$ cat config.mk
export PLATFORM = asap7
export DESIGN_NAME = fifo_sync_wm
export DESIGN_NICKNAME = d
export VERILOG_FILES = /design/src/rtl/fifo_pkg.sv /design/src/rtl/fifo_mem_sdp.sv /design/src/rtl/fifo_sync_wm.sv
export SDC_FILE = /design/constraint.sdc
export NUM_CORES = 1
export LEC_CHECK = 0
export BUFFER_PORTS_ARGS = -buffer_cell BUFx2_ASAP7_75t_R
export CORE_MARGIN = 0.75
export CORE_UTILIZATION = 30
export CORNER = TC
export CTS_CLUSTER_SIZE = 40
export DETAILED_ROUTE_END_ITERATION = 10
export PLACE_DENSITY_LB_ADDON = 0.15
export SYNTH_ARGS = -nofsm -noshare
export SYNTH_HDL_FRONTEND = slang
export SYNTH_HIERARCHICAL = 1
export SYNTH_MINIMUM_KEEP_SIZE = 0
export SYNTH_SLANG_ARGS = --single-unit
export TNS_END_PERCENT = 1
$ cat constraint.sdc
# times in ps, capacitances in fF
create_clock -name i_clk -period 780 [get_ports i_clk]
set_clock_uncertainty 15 [all_clocks]
set_input_delay 78 -clock i_clk [delete_from_list [all_inputs] [get_ports i_clk]]
set_output_delay 78 -clock i_clk [all_outputs]
set_load 0.5 [all_outputs]
$ cat src/rtl/fifo_pkg.sv
// Shared definitions for the synchronous FIFO family: output mode enum and
// the occupancy/pointer width helper.
package fifo_pkg;

  typedef enum logic {
    FIFO_FWFT     = 1'b0,
    FIFO_READ_REQ = 1'b1
  } fifo_mode_e;

  // Pointers and count carry one extra bit so that 0..N and full/empty are distinct.
  function automatic int fifo_cnt_w(input int m);
    return m + 1;
  endfunction

endpackage

$ cat src/rtl/fifo_mem_sdp.sv
// Simple dual-port RAM, one write port and one registered read port.
// The storage array has no reset; only the read register is cleared.
module fifo_mem_sdp #(
  parameter int Nb = 8,
  parameter int M  = 4
) (
  input  logic          i_clk,
  input  logic          i_reset,
  input  logic          i_wr_en,
  input  logic [M-1:0]  i_wr_addr,
  input  logic [Nb-1:0] i_wr_data,
  input  logic          i_rd_en,
  input  logic [M-1:0]  i_rd_addr,
  output logic [Nb-1:0] o_rd_data
);

  logic [Nb-1:0] r_mem [0:(1<<M)-1];
  logic [Nb-1:0] r_rd_data;

  always_ff @(posedge i_clk) begin
    if (i_wr_en) begin
      r_mem[i_wr_addr] <= i_wr_data;
    end
  end

  // The read register doubles as the FIFO output data register and holds when not enabled.
  always_ff @(posedge i_clk or posedge i_reset) begin
    if (i_reset) begin
      r_rd_data <= {Nb{1'b0}};
    end else if (i_rd_en) begin
      r_rd_data <= r_mem[i_rd_addr];
    end
  end

  assign o_rd_data = r_rd_data;

endmodule

$ cat src/rtl/fifo_sync_wm.sv
// Single-clock FIFO with optional first-word-fall-through output register,
// almost-full/empty thresholds, flush, sticky over/underflow and occupancy watermark.
module fifo_sync_wm
  import fifo_pkg::*;
#(
  parameter int Nb        = 8,
  parameter int M         = 4,
  parameter int FWFT      = 1,
  parameter int AF_THRESH = (1 << M) - 2,
  parameter int AE_THRESH = 1
) (
  input  logic          i_clk,
  input  logic          i_reset,
  input  logic          i_flush,
  input  logic          i_clear_stats,
  input  logic [Nb-1:0] i_in_data,
  input  logic          i_in_valid,
  output logic          o_in_ready,
  output logic [Nb-1:0] o_out_data,
  output logic          o_out_valid,
  input  logic          i_out_ready,
  output logic [M:0]    o_count,
  output logic          o_almost_full,
  output logic          o_almost_empty,
  output logic          o_overflow,
  output logic          o_underflow,
  output logic [M:0]    o_watermark
);

  localparam int             CW   = fifo_cnt_w(M);
  localparam int             N    = 1 << M;
  localparam logic [CW-1:0]  N_C  = CW'(N);
  localparam logic [CW-1:0]  AF_C = CW'(AF_THRESH);
  localparam logic [CW-1:0]  AE_C = CW'(AE_THRESH);
  localparam fifo_mode_e     MODE = (FWFT != 0) ? FIFO_FWFT : FIFO_READ_REQ;
  localparam logic [CW-1:0]  ONE  = {{(CW-1){1'b0}}, 1'b1};

  logic [CW-1:0] r_wptr;
  logic [CW-1:0] r_rptr;
  logic [CW-1:0] r_count;
  logic          r_out_valid;
  logic          r_overflow;
  logic          r_underflow;
  logic [CW-1:0] r_watermark;

  logic          w_in_ready;
  logic          w_wr;
  logic          w_mem_nempty;
  logic          w_rd_xfer;
  logic          w_load;
  logic          w_out_valid_nxt;
  logic [CW-1:0] w_count_nxt;
  logic          w_ovf_evt;
  logic          w_unf_evt;
  logic          w_ovf_nxt;
  logic          w_unf_nxt;
  logic [CW-1:0] w_wm_nxt;
  logic [Nb-1:0] w_rd_data;

  fifo_mem_sdp #(
    .Nb (Nb),
    .M  (M)
  ) u_mem (
    .i_clk     (i_clk),
    .i_reset   (i_reset),
    .i_wr_en   (w_wr),
    .i_wr_addr (r_wptr[M-1:0]),
    .i_wr_data (i_in_data),
    .i_rd_en   (w_load),
    .i_rd_addr (r_rptr[M-1:0]),
    .o_rd_data (w_rd_data)
  );

  // Transfer decisions; ready comes from registered count only, so a full FIFO refuses even when read.
  always_comb begin
    w_in_ready      = (r_count != N_C);
    w_wr            = i_in_valid && w_in_ready && !i_flush;
    w_mem_nempty    = (r_wptr != r_rptr);
    w_rd_xfer       = 1'b0;
    w_load          = 1'b0;
    w_out_valid_nxt = r_out_valid;
    w_unf_evt       = 1'b0;
    case (MODE)
      FIFO_FWFT: begin
        w_rd_xfer = r_out_valid && i_out_ready;
        w_load    = (!r_out_valid || w_rd_xfer) && w_mem_nempty;
        if (w_load) begin
          w_out_valid_nxt = 1'b1;
        end else if (w_rd_xfer) begin
          w_out_valid_nxt = 1'b0;
        end else begin
          w_out_valid_nxt = r_out_valid;
        end
      end
      FIFO_READ_REQ: begin
        w_rd_xfer = i_out_ready && (r_count != {CW{1'b0}});
        w_load    = w_rd_xfer;
        w_unf_evt = i_out_ready && (r_count == {CW{1'b0}});
        if (i_out_ready) begin
          w_out_valid_nxt = w_rd_xfer;
        end else begin
          w_out_valid_nxt = r_out_valid;
        end
      end
      default: begin
        w_rd_xfer       = 1'b0;
        w_load          = 1'b0;
        w_out_valid_nxt = r_out_valid;
      end
    endcase
    if (i_flush) begin
      w_rd_xfer       = 1'b0;
      w_load          = 1'b0;
      w_out_valid_nxt = 1'b0;
      w_count_nxt     = {CW{1'b0}};
    end else begin
      w_count_nxt = r_count + (w_wr ? ONE : {CW{1'b0}}) - (w_rd_xfer ? ONE : {CW{1'b0}});
    end
  end

  // Statistics: a same-cycle event beats clear_stats; flush leaves them alone.
  always_comb begin
    w_ovf_evt = i_in_valid && !w_in_ready;
    if (w_ovf_evt) begin
      w_ovf_nxt = 1'b1;
    end else if (i_clear_stats) begin
      w_ovf_nxt = 1'b0;
    end else begin
      w_ovf_nxt = r_overflow;
    end
    if (w_unf_evt) begin
      w_unf_nxt = 1'b1;
    end else if (i_clear_stats) begin
      w_unf_nxt = 1'b0;
    end else begin
      w_unf_nxt = r_underflow;
    end
    if (i_clear_stats || (w_count_nxt > r_watermark)) begin
      w_wm_nxt = w_count_nxt;
    end else begin
      w_wm_nxt = r_watermark;
    end
  end

  always_ff @(posedge i_clk or posedge i_reset) begin
    if (i_reset) begin
      r_wptr      <= {CW{1'b0}};
      r_rptr      <= {CW{1'b0}};
      r_count     <= {CW{1'b0}};
      r_out_valid <= 1'b0;
      r_overflow  <= 1'b0;
      r_underflow <= 1'b0;
      r_watermark <= {CW{1'b0}};
    end else begin
      r_count     <= w_count_nxt;
      r_out_valid <= w_out_valid_nxt;
      r_overflow  <= w_ovf_nxt;
      r_underflow <= w_unf_nxt;
      r_watermark <= w_wm_nxt;
      if (i_flush) begin
        r_wptr <= {CW{1'b0}};
        r_rptr <= {CW{1'b0}};
      end else begin
        if (w_wr) begin
          r_wptr <= r_wptr + ONE;
        end
        if (w_load) begin
          r_rptr <= r_rptr + ONE;
        end
      end
    end
  end

  assign o_in_ready     = w_in_ready;
  assign o_out_data     = w_rd_data;
  assign o_out_valid    = r_out_valid;
  assign o_count        = r_count;
  assign o_almost_full  = (r_count >= AF_C);
  assign o_almost_empty = (r_count <= AE_C);
  assign o_overflow     = r_overflow;
  assign o_underflow    = r_underflow;
  assign o_watermark    = r_watermark;

endmodule
==> results.md, run 1 <==
* Status: finished, final reports clean
* Setup TNS Final at 0 ps
* Pre-Repair DR Iteration Count at 3
* Clk sinks at 158
* Average cell area after synthesis at 0.131 µm²
* M4 routed WL at 102 µm
* First-pass GRT wire length at 3710 µm
* Worst-case reg-to-reg path depth at 12
* Congestion Overflow GR at 0
* CP arrival at 669 ps
* Gr usage total at 0.0689
* CTS tree: built
* # setup viols final at 0
* Post-layout nets at 916
* Syn Std Cell Area at 115 µm²
* Crit path required time at 845 ps
* Post-synth top cells: NAND2x1, DFFHQNx1, AO21x1, NOR2x1, INVx1
* Fraction of registers with async set/reset at 0.190
* Hold Startpoint: i_out_ready
* CTS root buf: BUFx4
* Placed cells at 1022
* Num ports at 38
* Final cycle utilization of the critical path at 0.773
* Filler Cells Inserted at 1801
* Antenna cells at 0
* Unique cell type count in the Yosys netlist at 41
* Antenna Violating Nets Remaining at 0
* Vias per inst at 6.88
* CP max FO at 10
* Fin crit period at 603 ps
* FP Rows at 72
* Worst r2r src: o_count[1]
* Reg2Reg Setup Slack at 177 ps
* Max-slew violations at 0
* Top cells by area, synth: DFFHQNx1, NAND2x1, DFFASRHQNx1, AO21x1, NOR2x1
* Setup crit end kind: flip-flop
* Final hold violation count at 0
* WL M3 at 1140 µm
* Pwr Density at 6950 nW/µm²
* Max-cap violations at 0
* Core area at 380 µm²
* Port bufs at 36
* Slew margin rel. at 0.387
* Share of post-route cells with drive strength above 1 at 0.275
* Routed len/inst at 2.33 µm
* Crit path launch: o_count[1]
* Placed inst area at 117 µm²
* Cts hold-fix bufs at 4
* Fmax achieved at 1660 MHz
* Post-CTS sizing at 0
* Wirelength, routed at 2470 µm
* Residual DRC at 0
* Via count of the first global-routing pass at 6638
* Slowest cell on crit path: DFFASRHQNx1
* Top-count cell post-synth: NAND2x1
* Clk buf depth at 2
* Critical path, cell by cell: NAND3x1 > OR3x1 > NAND3x1 > XNOR2x2 > AND2x2 > FAx1 > OR4x1 > OA211x2 > AO21x1 > OA22x2 > OA221x2 > OA211x2
* Cells after synthesis at 877
* Vias at 7275
* Biggest cell delay along the critical path at 95 ps
* Die Area at 444 µm²
* CTS Buf Count at 17
* Lkg Pwr at 107 nW
* Hold/Removal Path Class: in -> reg
* DRT iter0 DRCs at 121
* Detailed Place HPWL at 1610 µm
* Ys Warns at 33
* Unrepaired setup endpoints after global routing: false
* Synth Register Bits at 158
* Number of setup buffers added after CTS at 0
* Kind of critical path: reg -> reg
* Pwr Total at 852 µW
* Initial core utilization at 0.303
* Width of the die at 21.1 µm
* CTS H-Tree Depth at 4
* Most used DFF post-synth: DFFHQNx1
* Largest net degree at the start of global routing at 77
* Chip height at 21.1 µm
* Post-route cell area at 123 µm²
* Hold EP: o_out_valid
* Hold Path Cell Cnt at 3
* Sequential cell area fraction in the yosys report at 0.424
* Area Overhead vs Synth at 6.68%
* Largest area contributor in the netlist: DFFHQNx1
* Clk Latency, worst-skew pair at 86 ps
* Reg-to-reg endpoint: o_watermark[1]
* Clk slew on worst S/H paths at 17 ps
* WL M2 at 1200 µm
* Final Non-Filler Cells at 1058
* Startpoint Class: flip-flop
* Hold Slack at 6.83 ps
* Peak VDD IR at 1570 µV
* Worst-Margin Slew at 196 ps
* Routability Congestion at 0.534
* Yosys top cell area share at 0.325
layer usage:
metal / GRT usage / part of all wire
M3: 0.131 / 0.46
M5: 0.0121 / 0.0097
M7: 0 / 0
M4: 0.0176 / 0.041
M6: 0 / 0
M2: 0.175 / 0.49
area by class of cell:
class | count | area, µm² | area share
Clock inverter | 6 | 0.496 | 0.00404
Tap cell | 144 | 4.20 | 0.0342
Sequential cell | 158 | 48.7 | 0.397
Timing Repair Buffer | 41 | 3.06 | 0.0250
Inverter | 82 | 3.75 | 0.0305
Multi-Input combinational cell | 570 | 56.2 | 0.458
Tie cell | 31 | 1.36 | 0.0111
Clock buffer | 26 | 4.91 | 0.0401
worst max-delay path: cells and delay by family, from the launching register on:
family / cells / cell delay, ps
xor+xnor: 1 / 36
fa+ha+maj: 1 / 37
compound gates: 5 / 210
simple gates: 5 / 198
flops: 1 / 95
how the worst max path moves through the flow:
stage	endpoint	slack (ps)	depth (start not counted)
3_5_place_dp	o_watermark[1]	155	12
3_3_place_gp	o_watermark[1]	163	12
2_1_floorplan	o_watermark[2]	223	14
4_1_cts	o_watermark[1]	177	12
5_1_grt	o_watermark[2]	155	11
6_report	o_watermark[1]	177	12
cells in the final DEF, fill, tap and decap left out, drive strengths merged, types with 2 or more instances in the layout:
master     count
AND5           3
AO221          2
AND3          12
XNOR2         12
OA221          2
OAI21         10
BUF           67
TIEHI         30
AND2          28
AO21          96
OAI22          3
OA211         43
NAND3          6
AND4           7
OR4           15
DFFASRHQN     30
NAND2        148
OR3           19
INV           88
NOR2          77
AO33          12
OR2            6
OA21          63
DFFHQN       128
metrics by stage:
step,utilization,setup WS [ps]
2_1_floorplan,-,223
3_3_place_gp,0.308,163
3_5_place_dp,0.308,155
4_1_cts,0.323,177
5_1_grt,0.323,155
6_report,0.323,177
logic make-up after synthesis:
kind of cell	count (synthesis)	share of synthesized area
compound gates	235	0.214
xor+xnor	13	0.0181
fa+ha+maj	1	0.00178
buf+inv	146	0.0866
flops	158	0.424
other cells	3	0.00114
simple gates	321	0.255
state kept, by name, indices dropped and copies added, names as in the netlist:
register         flops
o_count              5
o_overflow           1
r_rptr               5
r_wptr               5
o_out_valid          1
o_watermark          5
u_mem/o_rd_data      8
u_mem/r_mem        128
power by group:
part / internal [mW] / switching, mW / total (mW)
Clock: 0.131 / 0.0958 / 0.227
Sequential: 0.303 / 0.0395 / 0.343
Combinational: 0.140 / 0.143 / 0.283
No activity file was read; power rests on OpenSTA's default activity.
==> run 2, diff against run 1 <==
Clock period 780 ps to 600 ps, I/O delays scaled along.
==> results.md, run 2 (same netlist as run 1, synthesis figures left out) <==
* Pre-Repair DR Iteration Count at 4 (+1)
* Chip height at 21.1 µm (unchanged)
* Post-route cell area at 124 µm² (+0.74%)
* Initial core utilization at 0.303 (unchanged)
* Port bufs at 36 (unchanged)
* Lkg Pwr at 109 nW (+1.1%)
* FP Rows at 72 (unchanged)
* Max reg flops at 128 (unchanged)
* Filler Cells Inserted at 1815 (+0.78%)
* Vias at 7462 (+2.6%)
* Post-layout nets at 929 (+1.4%)
* Reg2Reg Setup Slack at 38 ps (-139 ps)
* Fin crit period at 562 ps (-40.7 ps)
* Detailed Place HPWL at 1650 µm (+2.3%)
* Post-CTS sizing at 0 (unchanged)
* Clk buf depth at 2 (unchanged)
* # setup viols final at 0 (unchanged)
* Unrepaired setup endpoints after global routing: false
* Final cycle utilization of the critical path at 0.937 (+0.164)
* Largest net degree at the start of global routing at 39 (-49%)
* Setup TNS Final at 0 ps (unchanged)
* CTS root buf: BUFx4
* Startpoint Class: flip-flop
* Most frequent cells in the layout: NAND2x1, DFFHQNx1, AO21x1
* Antenna Violating Nets Remaining at 0 (unchanged)
* CP arrival at 613 ps (-55 ps)
* Area Overhead vs Synth at 7.47%
* Slew margin rel. at 0.391 (+0.00445)
* Slowest cell on crit path: FAx1
* Hold/Removal Path Class: in -> reg
* Clk Latency, worst-skew pair at 88 ps (+3 ps)
* Residual DRC at 0 (unchanged)
* Critical path, cell by cell: NAND3x1 > OR3x1 > NAND3x1 > XNOR2x2 > AND2x2 > FAx1 > NOR2x1 > OA21x2 > AND5x1 > OR3x1 > AND4x1
* Routed len/inst at 2.32 µm (-0.64%)
* Die Area at 444 µm² (unchanged)
* Gr usage total at 0.0699 (+0.00102)
* CTS H-Tree Depth at 4 (unchanged)
* Num ports at 38 (unchanged)
* Most common library cell in the layout ignoring fill and taps: NAND2x1
* Crit path launch: o_count[3]
* Total stage count of the critical path at 11 (-1)
* Routability Congestion at 0.525 (-1.7%)
* Status: finished, final reports clean
* End of the critical path: o_watermark[2]
* DRT iter0 DRCs at 177 (+46%)
* Width of the die at 21.1 µm (unchanged)
* Peak VDD IR at 2310 µV (+47%)
* Storage element area at 48.7 µm² (unchanged)
* Worst-case reg-to-reg path depth at 11 (-1)
* Kind of critical path: reg -> reg
* Via count of the first global-routing pass at 6786 (+2.2%)
* Crit path buffers/inverters at 0 (unchanged)
* Biggest cell delay along the critical path at 92 ps (-3 ps)
* Worst r2r src: o_count[3]
* Clk sinks at 158 (unchanged)
* Clk slew on worst S/H paths at 18 ps (about the same)
* Pwr Density at 9020 nW/µm² (+30%)
* Antenna cells at 0 (unchanged)
* Wirelength, routed at 2480 µm (+0.49%)
* Reg-to-reg endpoint: o_watermark[2]
* CP max FO at 7 (-3)
* CTS tree: built
* Placed inst area at 117 µm² (+0.40%)
* Crit path required time at 651 ps (-195 ps)
* CTS Buf Count at 17 (unchanged)
* Congestion Overflow GR at 0 (unchanged)
* Multi-input logic area at 56.2 µm² (unchanged)
* Max-slew violations at 0 (unchanged)
* Share of post-route cells with drive strength above 1 at 0.284 (+0.00940)
* Final hold violation count at 0 (unchanged)
* Core area at 380 µm² (unchanged)
* Worst-Margin Slew at 195 ps (-1.42 ps)
* Max-cap violations at 0 (unchanged)
* Vias per inst at 6.97 (+1.4%)
* First-pass GRT wire length at 3780 µm (+1.7%)
* Fmax achieved at 1780 MHz (+7.2%)
* Final core occ at 0.325 (+0.00238)
* CP delay by family, top: simple AND/OR/NAND/NOR gates
* Most flops, register: u_mem/r_mem
* Setup crit end kind: flip-flop
==> run 2: layout make-up <==
| class | instances | area share |
|---|---|---|
| Clock buffer | 24 | 0.0386 |
| Multi-Input combinational cell | 570 | 0.455 |
| Timing Repair Buffer | 54 | 0.0327 |
| Clock inverter | 7 | 0.00460 |
| Tie cell | 31 | 0.0110 |
| Tap cell | 144 | 0.0340 |
| Inverter | 82 | 0.0303 |
| Sequential cell | 158 | 0.394 |
==> run 2: power by group <==
group | switching (mW) | internal [mW]
Combinational | 0.193 | 0.188
Sequential | 0.0469 | 0.394
Clock | 0.124 | 0.169
Total | 0.363 | 0.751
==> run 2: metal layers <==
| metal | up-vias | wire, µm | global-route usage |
|---|---|---|---|
| M2 | 4257 | 1170 | 0.172 |
| M6 | 0 | 0 | 0 |
| M5 | 0 | 28 | 0.0127 |
| M3 | 224 | 1170 | 0.135 |
| M4 | 27 | 116 | 0.0213 |
| M1 | 2954 | - | - |
| M7 | - | 0 | 0 |
==> run 2: metrics by stage <==
stage                     worst slack (ps)  power [mW]  cells  hold WS (ps)
after floorplan                       42.6       0.784    905          35.2
after global placement                44.4       0.832   1028          36.7
after detailed placement              42.0       0.830   1028          37.4
after CTS                             40.1        1.12   1070          1.60
after global routing                  25.3        1.15   1070         0.343
final                                 37.6        1.11   1070          3.98
==> run 2: timing repair <==
item                                   CTS  global route
hold buffers                            11             0
setup buffers                            0             0
endpoints found under the hold margin   12             0
==> run 2: how the worst min path moves through the flow <==
stage                      start                  to  slack [ps]  cells past startpoint
2_1_floorplan  u_mem/r_mem[1][6]   u_mem/r_mem[1][6]          35                      1
3_3_place_gp   u_mem/r_mem[1][7]   u_mem/r_mem[1][7]          37                      1
3_5_place_dp   u_mem/r_mem[1][6]   u_mem/r_mem[1][6]          37                      1
4_1_cts             i_in_data[4]  u_mem/r_mem[13][4]           2                      2
5_1_grt             i_in_data[4]  u_mem/r_mem[12][4]         0.3                      2
6_report            i_in_data[4]  u_mem/r_mem[12][4]           4                      2
==> run 3, diff against run 2 <==
Settings changed: SYNTH_HIERARCHICAL 1 to not set, SYNTH_MINIMUM_KEEP_SIZE 0 to not set.
==> results.md, run 3 <==
* Status: finished, final reports clean
* Syn Std Cell Area at 113 µm² (-1.6%)
* Most frequent cells in the layout: AO21x1, DFFHQNx1, NOR2x1
* Sequential cell area fraction in the yosys report at 0.431 (+0.00704)
* Placed cells at 1034 (+0.58%)
* Detailed Place HPWL at 1570 µm (-4.4%)
* Width of the die at 20.9 µm (-0.76%)
* M4 routed WL at 111 µm (-4.3%)
* Port bufs at 36 (unchanged)
* Unrepaired setup endpoints after global routing: false
* Share of post-route cells with drive strength above 1 at 0.277 (-0.00738)
* Congestion Overflow GR at 0 (unchanged)
* Ys Warns at 1 (-97%)
* Post-layout nets at 931 (+0.22%)
* Antenna cells at 0 (unchanged)
* Setup TNS Final at 0 ps (unchanged)
* Initial core utilization at 0.304 (+0.00176)
* Top cells by area, synth: DFFHQNx1, DFFASRHQNx1, AO21x1, NOR2x1, NAND2x1
* Cells after synthesis at 883 (+0.68%)
* DRT iter0 DRCs at 157 (-11%)
* Worst-Margin Slew at 203 ps (+8.00 ps)
* Final Non-Filler Cells at 1071 (+0.093%)
* Residual DRC at 0 (unchanged)
* Slew margin rel. at 0.366 (-0.0250)
* Setup crit end kind: flip-flop
* Final hold violation count at 0 (unchanged)
* Max reg flops at 128 (unchanged)
* Most used DFF post-synth: DFFHQNx1
* Post-synth top cells: AO21x1, DFFHQNx1, NOR2x1, NAND2x1, INVx1
* Via count of the first global-routing pass at 6613 (-2.5%)
* Routed len/inst at 2.29 µm (-1.3%)
* Max-cap violations at 0 (unchanged)
* Gr usage total at 0.0692 (-0.000674)
* Fmax achieved at 1800 MHz (+1.3%)
* Clk sinks at 158 (unchanged)
* Fin crit period at 555 ps (-7.20 ps)
* Wirelength, routed at 2450 µm (-1.2%)
* Average cell area after synthesis at 0.128 µm² (-2.3%)
* Vias per inst at 6.93 (-0.60%)
* CTS root buf: BUFx4
* CTS H-Tree Depth at 4 (unchanged)
* Final core occ at 0.332 (+0.00679)
* Kind of critical path: reg -> reg
* Crit path required time at 651 ps (about the same)
* Number of setup buffers added after CTS at 0 (unchanged)
* Die Area at 437 µm² (-1.5%)
* Peak VDD IR at 2690 µV (+17%)
* Post-CTS sizing at 0 (unchanged)
* Area Overhead vs Synth at 9.08%
* Startpoint Class: flip-flop
* Clk buf depth at 2 (unchanged)
* # setup viols final at 0 (unchanged)
* Filler Cells Inserted at 1808 (-0.39%)
* Final cycle utilization of the critical path at 0.925 (-0.0120)
* Hold/Removal Path Class: in -> reg
* Max-slew violations at 0 (unchanged)
* Pwr Density at 9510 nW/µm² (+5.5%)
* Pre-Repair DR Iteration Count at 3 (-1)
* Unique cell type count in the Yosys netlist at 34 (-17%)
* CP arrival at 606 ps (-7 ps)
* Chip height at 20.9 µm (-0.76%)
* CP max FO at 8 (+1)
* Core area at 372 µm² (-2.2%)
* Antenna Violating Nets Remaining at 0 (unchanged)
* Clk slew on worst S/H paths at 18 ps (about the same)
* Num ports at 38 (unchanged)
* Vias at 7424 (-0.51%)
* Clk Latency, worst-skew pair at 86 ps (-2 ps)
* Fraction of registers with async set/reset at 0.190 (unchanged)
* Cts hold-fix bufs at 5 (-6)
* CTS Buf Count at 17 (unchanged)
* Largest net degree at the start of global routing at 103 (+160%)
* CTS tree: built
* Routability Congestion at 0.546 (+4.1%)
* WL M3 at 1140 µm (-2.8%)
* FP Rows at 71 (-1.4%)
* Lkg Pwr at 107 nW (-1.2%)
* Largest area contributor in the netlist: DFFHQNx1
* Synth Register Bits at 158 (unchanged)
* Yosys top cell area share at 0.330 (+0.00540)
* First-pass GRT wire length at 3710 µm (-1.9%)
* WL M2 at 1180 µm (+1.3%)
* Most flops, register: u_mem.r_mem
[run 3: cell count changes after synthesis, sizes merged, moves of 13 or more]
cell   previous run  this run
NAND2           148        79
AO21             96       131
NOR2             77       105
AND2             28        54
OAI21            10        25
OR3              19        32
OR4              15         2
[run 3: layout make-up]
cell class	count	area [µm²]	area share
inverters	75	3.30	0.0267
flip-flops and latches	158	48.7	0.395
tie cells	31	1.36	0.0110
clock buffers	21	4.88	0.0396
multi-input cells	582	55.8	0.452
repair buffers	51	3.92	0.0318
well taps	142	4.14	0.0336
clock inverters	11	1.30	0.0105
[run 3: routing by layer]
layer / track usage / share of wire / vias up
M7: 0 / 0 / -
M6: 0 / 0 / 0
M5: 0.0100 / 0.0082 / 0
M4: 0.0184 / 0.045 / 25
M3: 0.131 / 0.46 / 227
M2: 0.179 / 0.48 / 4223
M1: - / - / 2949
[run 3: cells by family (layout without fill, tap and decap cells)]
group	after synthesis	after routing	synth area share
adder cells (fa/ha/maj)	1	1	0.00180
flip-flops	158	158	0.431
XOR/XNOR	10	10	0.0142
other	2	31	0.000773
buffers and inverters	141	158	0.0755
AND/OR/NAND/NOR	304	304	0.239
AO/OA/AOI/OAI	267	267	0.238
[run 3: path summary, 6_finish.rpt]
path,from,cells past startpoint,slack [ps],endpoint
setup reg to reg,o_count[4],13,45,o_watermark[3]
min in group asynchronous,i_reset,4,8,u_mem.o_rd_data[5]
max in group asynchronous,i_reset,4,525,u_mem.o_rd_data[0]
hold / removal,i_in_valid,4,7,o_overflow
hold reg to reg,u_mem.o_rd_data[4],1,43,u_mem.o_rd_data[4]
setup / recovery,o_count[4],13,45,o_watermark[3]
[run 3: critical path, stage by stage, from the launching register on]
cell and delay [ps]:
DFFASRHQNx1 77, INVx1 27, AND5x1 52, INVx2 24, AO21x1 36, AOI21x1 18, FAx1 42, OR4x1 52
OA211x2 39, AO21x1 34, OA222x2 33, OR2x2 36, NOR2x1 22, AO21x2 24
[run 3: metrics by stage]
stage               hold slack (ps)  power, mW  setup WS, ps  instance area [µm²]
floorplan                      39.7      0.808          70.1                  114
global placement               43.2      0.865          57.1                  117
detailed placement             42.8      0.865          50.3                  117
CTS                            5.04       1.18          44.1                  123
global route                   3.36       1.22          20.0                  123
finish                         7.35       1.17          44.8                  123
[run 3: where the power goes]
part	switching [mW]	internal, mW
registers	0.0456	0.397
logic	0.197	0.213
clock network	0.137	0.184
